## config.mk

```make
export PLATFORM = asap7
export DESIGN_NAME = shift_reg_univ
export DESIGN_NICKNAME = d
export VERILOG_FILES = /design/src/rtl/shift_reg_univ.sv
export SDC_FILE = /design/constraint.sdc
export NUM_CORES = 1
export LEC_CHECK = 0
export BUFFER_PORTS_ARGS = -buffer_cell BUFx2_ASAP7_75t_R
export CORE_MARGIN = 1.2
export CORE_UTILIZATION = 47
export CORNER = BC
export CTS_CLUSTER_SIZE = 30
export DETAILED_ROUTE_END_ITERATION = 16
export PLACE_DENSITY = 0.7
export SETUP_SLACK_MARGIN = 5.0
export SKIP_CTS_REPAIR_TIMING = 1
export SYNTH_ARGS = -nofsm -noshare
export SYNTH_HDL_FRONTEND = slang
export SYNTH_SLANG_ARGS = --single-unit
export TNS_END_PERCENT = 100
```

## constraint.sdc

```tcl
# times in ps, capacitances in fF
create_clock -name clk -period 370 [get_ports clk]
set_input_delay 37 -clock clk [delete_from_list [all_inputs] [get_ports clk]]
set_output_delay 37 -clock clk [all_outputs]
set_load 2 [all_outputs]
```

## src/rtl/shift_reg_univ.sv

```systemverilog
// Universal WIDTH-bit register with eight mode operations and a
// self-sequencing serial-transfer engine that shifts a full word.
module shift_reg_univ #(
    parameter int WIDTH = 8
) (
    input  logic             clk,
    input  logic             rst_n,
    input  logic             en,
    input  logic [2:0]       mode,
    input  logic [WIDTH-1:0] d,
    input  logic             sin,
    input  logic             start,
    input  logic             xfer_dir,
    output logic [WIDTH-1:0] q,
    output logic             sout_msb,
    output logic             sout_lsb,
    output logic             busy,
    output logic             done
);

    localparam int CW = $clog2(WIDTH);

    typedef enum logic {
        IDLE  = 1'b0,
        SHIFT = 1'b1
    } state_t;

    state_t           state_q, state_d;
    logic [CW-1:0]    cnt_q, cnt_d;
    logic             dir_q, dir_d;
    logic             done_q, done_d;
    logic [WIDTH-1:0] q_q, q_d;
    logic             last;

    assign last = (cnt_q == CW'(WIDTH - 1));

    always_ff @(posedge clk or negedge rst_n) begin
        if (!rst_n) begin
            state_q <= IDLE;
            cnt_q   <= '0;
            dir_q   <= 1'b0;
            done_q  <= 1'b0;
            q_q     <= '0;
        end else begin
            state_q <= state_d;
            cnt_q   <= cnt_d;
            dir_q   <= dir_d;
            done_q  <= done_d;
            q_q     <= q_d;
        end
    end

    always_comb begin
        state_d = state_q;
        cnt_d   = cnt_q;
        dir_d   = dir_q;
        done_d  = 1'b0;
        case (state_q)
            IDLE: begin
                if (start) begin
                    state_d = SHIFT;
                    cnt_d   = '0;
                    dir_d   = xfer_dir;
                end
            end
            SHIFT: begin
                if (last) begin
                    state_d = IDLE;
                    done_d  = 1'b1;
                end else begin
                    cnt_d = cnt_q + CW'(1);
                end
            end
            default: state_d = IDLE;
        endcase
    end

    // Engine owns q while shifting; start beats any mode operation.
    always_comb begin
        q_d = q_q;
        if (state_q == SHIFT) begin
            if (dir_q) q_d = {sin, q_q[WIDTH-1:1]};
            else       q_d = {q_q[WIDTH-2:0], sin};
        end else if (!start && en) begin
            case (mode)
                3'b000:  q_d = q_q;
                3'b001:  q_d = d;
                3'b010:  q_d = {q_q[WIDTH-2:0], sin};
                3'b011:  q_d = {sin, q_q[WIDTH-1:1]};
                3'b100:  q_d = {q_q[WIDTH-2:0], q_q[WIDTH-1]};
                3'b101:  q_d = {q_q[0], q_q[WIDTH-1:1]};
                3'b110:  q_d = {q_q[WIDTH-1], q_q[WIDTH-1:1]};
                3'b111:  q_d = '0;
                default: q_d = q_q;
            endcase
        end
    end

    assign q        = q_q;
    assign sout_msb = q_q[WIDTH-1];
    assign sout_lsb = q_q[0];
    assign busy     = (state_q == SHIFT);
    assign done     = done_q;

endmodule

```

==> results of run 1 <==
-- metal layers --
| metal | global-route usage, % | routed length [microns] | vias up |
|---|---|---|---|
| M7 | 0 | 0 | - |
| M6 | 0 | 0 | 0 |
| M5 | 2.44 | 15 | 0 |
| M4 | 2.32 | 35 | 17 |
| M3 | 13.1 | 164 | 80 |
| M2 | 13.6 | 122 | 679 |
| M1 | - | - | 493 |
-- layout by cell type (no fill, tap or decap), drive strengths merged --
cell type / Yosys / layout
AO22: 1 / 1
AO21: 16 / 16
INV: 20 / 20
AOI21: 2 / 2
OR3: 1 / 1
AND3: 6 / 6
OAI21: 1 / 1
AND2: 4 / 4
OAI22: 1 / 1
XOR2: 1 / 1
DFFASRHQN: 14 / 14
OA211: 2 / 2
AO221: 2 / 2
AOI211: 1 / 1
NOR2: 10 / 10
TIEHI: 1 / 14
NAND2: 7 / 7
AO32: 1 / 1
AO222: 9 / 9
OR4: 4 / 4
BUF: 7 / 31
NOR3: 1 / 1
OA21: 7 / 7
OA222: 1 / 1
-- cells in the mapped netlist, types with 2 or more instances --
library cell,n
INVx1,16
BUFx6f,2
BUFx2,4
NOR2x1,10
OA21x2,7
AO21x1,16
OR4x1,3
AND2x2,4
AOI21x1,2
INVx2,3
DFFASRHQNx1,14
NAND2x1,7
OA211x2,2
AO222x2,9
AO221x1,2
AND3x1,4
AND3x2,2
-- power by group --
part	switching [mW]	internal [mW]
Combinational	0.0984	0.116
Sequential	0.0434	0.0955
Clock	0.0170	0.0110
-- flip-flops by register name, indices dropped and copies added (netlist names) --
name   count
cnt_q      3
dir_q      1
q          8
busy       1
done       1
-- worst max path at each step --
stage	from	to	slack, ps
after floorplan	mode[0]	q[6]	220
after global placement	busy	q[7]	169
after detailed placement	busy	q[7]	165
after CTS	busy	busy	148
after global routing	busy	busy	140
final	busy	busy	147
-- final cells by class --
class	instances	area [sq um]
tap	40	1.17
timing repair buffer	28	2.04
clock buffer	3	0.219
inverter	20	0.962
tie	14	0.612
sequential	14	5.31
fill	191	11.8
multi-input combinational	78	8.53
-- cell families (layout without fill, tap and decap cells) --
| logic type | Yosys count | count (layout) |
|---|---|---|
| buf+inv | 27 | 51 |
| compound gates | 44 | 44 |
| flops | 14 | 14 |
| other cells | 1 | 14 |
| simple gates | 33 | 33 |
| xor+xnor | 1 | 1 |
-- metrics by stage --
stage                     area [sq um]  instances
after floorplan                   16.1        133
after global placement            18.6        194
after detailed placement          18.6        194
after CTS                         18.8        197
after global routing              18.8        197
final                             18.8        197
-- critical path: stages (launching register included) --
cell	delay [ps]
DFFASRHQNx1	76
INVx1	50
BUFx2	26
==> out/results.tsv, run 1 <==
stage	metric	value	unit
run_status	status	finished, final reports clean	
timing	Tightest Pin Transition	84.5	ps
synth	synthesized area	15.5	sq um
power	Power Total	0.381	mW
floorplan	die area	66.4	sq um
detailed_routing	drt total wl	338	microns
placement	Port Buf Inserts	28	
synth	Seq/Total Area, Yosys	34.2	%
detailed_routing	antenna-violating nets left	0	
grt	GRT Total Usage	6.45	%
grt	vias in the first global route	1286	
floorplan	Initial Util	50.7	%
timing	final worst path period need	223	ps
layout	Area Growth Syn to Fin	21.3	%
detailed_routing	Pre-Repair DR Iteration Count	2	
clock_tree	Max clock buf depth	2	
hold_path	worst hold path class	primary input to asynchronous set/reset pin	
critical_path	Worst Path Arrival	186	ps
timing	Setup WS post-layout	147	ps
placement	Final HPWL DP	275	microns
synth	Post-Syn Area per Cell	0.129	sq um
placement	Place WS	165	ps
layout	end-of-flow core utilization	61.5	%
clock_tree	CTS tree	done	
grt	largest net degree at the start of global routing	17	
placement	placer congestion estimate	0.507	
floorplan	Std-Cell Core Area	30.6	sq um
floorplan	Rows	20	
layout	share of cells above drive strength 1	39.5	%
detailed_routing	Iteration-0 DRC Markers	20	
synth	XOR/XNOR Fraction of Synth Area	1.03	%
floorplan	die height	8.15	microns
power	leakage power	8.74	nW
synth	Cells after Synth	120	
synth	post-synthesis compound-gate area fraction	34.2	%
critical_path	worst r2r dst	q[7]	
synth	area share of and/or/nand/nor cells after synthesis	19.7	%
critical_path	Req. time, crit path	333	ps
critical_path	Worst Path Max Fanout	13	
grt	global route total overflow	0	
detailed_routing	via count	1269	
clock_tree	CTS root buffer	BUFx2	
synth	ys async rst share	100	%
detailed_routing	via/cell ratio	6.44	
critical_path	WS Path Type	flop to output port	
synth	dominant cell type by area after synthesis	DFFASRHQNx1	
critical_path	crit start category	flop	
layout	NumNets Final	176	
clock_tree	latest clock arrival within the worst-skew pair	30	ps
synth	register bit total from synthesis	14	
timing	period utilization	60.3	%
floorplan	chip width	8.15	microns
synth	main combinational cell family by area after synthesis	compound AO/OA/AOI/OAI gates	
timing	Final Setup Violations	0	
synth	Adder-Cell Fraction of Synth Area	0	%
synth	Yosys top cell area share	34.2	%
floorplan	IO Pins	29	
clock_tree	Sink Count	14	
timing	worst rel slew slack	73.6	%
timing	endpoints failing hold	0	
critical_path	FF-to-FF path depth	4	
grt	first-pass GRT wire length	577	microns
detailed_routing	DRC	0	
timing	count of final max-slew check failures	0	
clock_tree	H-Tree Depth	1	
synth	Synth cell types	30	
timing	clk_skew	1.78	ps
layout	Antenna Cells	0	
critical_path	setup slack, reg-to-reg	163	ps
timing	unrepaired setup endpoints after global routing	no	
synth	ys flop type	DFFASRHQNx1	
job	Max Cap Viol	0	
clock_tree	Num CTS Buffers	3	
critical_path	Setup crit end kind	output port	
synth	yosys warns	1	
timing	Fin Setup TNS	0	ps
synth	Synth area leaders	DFFASRHQNx1 (34%), AO222x2 (10%), AO21x1 (9.0%)	
timing	WHS	8.24	ps
clock_tree	clk slew on worst S/H paths	17	ps
timing	Max Freq	4480	MHz
detailed_routing	DR WL/cell	1.72	microns
critical_path	reg2reg start	busy	
power	pwr dens	20200	nW/um^2
power	Max IR drop VDD	0.00903	V
Note: power is estimated with default switching activity, not from simulation.
==> run 2: changes to the inputs <==
- PLACE_DENSITY: 0.7 -> 0.73
- clock period: 370 -> 194 ps (I/O delays scaled with it)
==> run 2 against run 1 <==
Net effect: register-to-register slack worse by 140 ps; critical path depth is the same; worst hold slack lost 7.5 ps; via count is 5.0% higher; utilization rose by 1.6 points; total power grew 100%; setup slack got worse by 130 ps; first-iteration DRC count rose to 3.1 times the previous value; largest cell class unchanged; wire length up 0.30%; final cell count rose by 2.5%; sequential share of layout area shrank 0.72 points; non-clock buffer count up 4.
==> out/results.tsv, run 2 (synthesis gave the netlist of run 1 again) <==
stage	metric	value	unit
timing	count of final max-slew check failures	0	
clock_tree	clk slew on worst S/H paths	19	ps
clock_tree	CTS root buffer	BUFx2	
clock_tree	Sink Count	14	
floorplan	Rows	20	
timing	Fin Setup TNS	0	ps
detailed_routing	via count	1333	
placement	Port Buf Inserts	28	
layout	commonest non-fill, non-tap cell in the layout	BUFx2	
power	leakage power	9.13	nW
detailed_routing	drt total wl	339	microns
layout	Area Growth Syn to Fin	24.5	%
critical_path	crit start category	flop	
timing	Max Freq	5760	MHz
timing	Final Setup Violations	0	
placement	Final HPWL DP	280	microns
run_status	status	finished, final reports clean	
layout	NumNets Final	180	
critical_path	FF-to-FF path depth	4	
clock_tree	Num CTS Buffers	3	
critical_path	CP top delay family	buffers and inverters	
timing	endpoints failing hold	0	
critical_path	Req. time, crit path	175	ps
clock_tree	CTS tree	done	
detailed_routing	DR WL/cell	1.68	microns
floorplan	chip width	8.15	microns
layout	Antenna Cells	0	
placement	placed insts	196	
timing	Tightest Pin Transition	62.6	ps
critical_path	critical path's largest stage delay	58	ps
timing	period utilization	89.5	%
layout	share of cells above drive strength 1	41.4	%
critical_path	crit path to	busy	
timing	worst rel slew slack	80.4	%
layout	Finished Cell Area	19.3	sq um
placement	Place WS	26.0	ps
grt	first-pass GRT wire length	571	microns
placement	placer congestion estimate	0.483	
detailed_routing	Pre-Repair DR Iteration Count	4	
critical_path	Setup crit end kind	output port	
detailed_routing	via/cell ratio	6.60	
job	Max Cap Viol	0	
floorplan	Initial Util	50.7	%
hold_path	worst hold path class	primary input to asynchronous set/reset pin	
critical_path	Worst path depth	2	
power	Max IR drop VDD	0.0147	V
layout	Fill cells	204	
grt	vias in the first global route	1249	
detailed_routing	Iteration-0 DRC Markers	61	
clock_tree	latest clock arrival within the worst-skew pair	31	ps
critical_path	setup slack, reg-to-reg	24	ps
timing	unrepaired setup endpoints after global routing	no	
critical_path	worst-path cell chain	INVx1 > BUFx2	
critical_path	WS Path Type	flop to output port	
grt	largest net degree at the start of global routing	17	
timing	clk_skew	2.55	ps
floorplan	Std-Cell Core Area	30.6	sq um
timing	Setup WS post-layout	20.4	ps
detailed_routing	DRC	0	
timing	final worst path period need	174	ps
critical_path	reg2reg start	busy	
critical_path	Worst Path Arrival	154	ps
critical_path	CP max-delay cell	DFFASRHQNx1	
floorplan	IO Pins	29	
grt	GRT Total Usage	6.45	%
floorplan	die area	66.4	sq um
placement	DP Area	18.8	sq um
clock_tree	Max clock buf depth	2	
clock_tree	H-Tree Depth	1	
layout	most frequent cells in the layout	BUFx2 (33), INVx1 (16), AO21x1 (16)	
layout	max reg flops	8	
grt	global route total overflow	0	
critical_path	Worst Path Max Fanout	11	
layout	Layout Cells excl Fill	202	
detailed_routing	antenna-violating nets left	0	
power	pwr dens	39300	nW/um^2
critical_path	worst r2r dst	q[7]	
critical_path	Setup crit start	busy	
floorplan	die height	8.15	microns
critical_path	WP buf/inv	2	
layout	end-of-flow core utilization	63.1	%
==> run 2: cell count changes in the layout (fill, tap and decap cells not counted), sizes merged <==
cell  before  now
BUF       31   36
==> run 2: layout make-up <==
type | instances | area (sq um) | area share [%]
tie cells | 14 | 0.612 | 3.17
multi-input cells | 78 | 8.53 | 44.1
repair buffers | 32 | 2.36 | 12.2
clock buffers | 4 | 0.394 | 2.04
well taps | 40 | 1.17 | 6.03
flip-flops and latches | 14 | 5.31 | 27.5
inverters | 20 | 0.962 | 4.98
==> run 2: worst min-delay path by stage <==
stage	from	end	slack, ps	cells past startpoint
after CTS	rst_n	dir_q	-10	1
after floorplan	rst_n	busy	2	0
after detailed placement	rst_n	dir_q	24	1
after global routing	rst_n	dir_q	0.3	2
after global placement	rst_n	dir_q	23	1
final	rst_n	dir_q	0.8	2
==> run 2: where the power goes <==
part	internal (mW)	switching, mW	total [mW]
Clock	0.0439	0.0349	0.0788
Combinational	0.228	0.213	0.440
Sequential	0.182	0.0597	0.242
==> run 2: per-layer routing <==
layer  track usage (%)  up-vias  wire length (microns)
M7                   0        -                      0
M6                   0        0                      0
M5                3.25        0                     17
M4                2.14       18                     39
M3                12.2       95                    158
M2                14.1      718                    123
M1                   -      502                      -
==> run 2: stage by stage <==
stage | hold slack [ps] | total power [mW]
global placement | 23.3 | 0.682
detailed placement | 23.6 | 0.686
CTS | -10.0 | 0.763
global route | 0.281 | 0.792
finish | 0.759 | 0.761
floorplan | 2.50 | 0.600
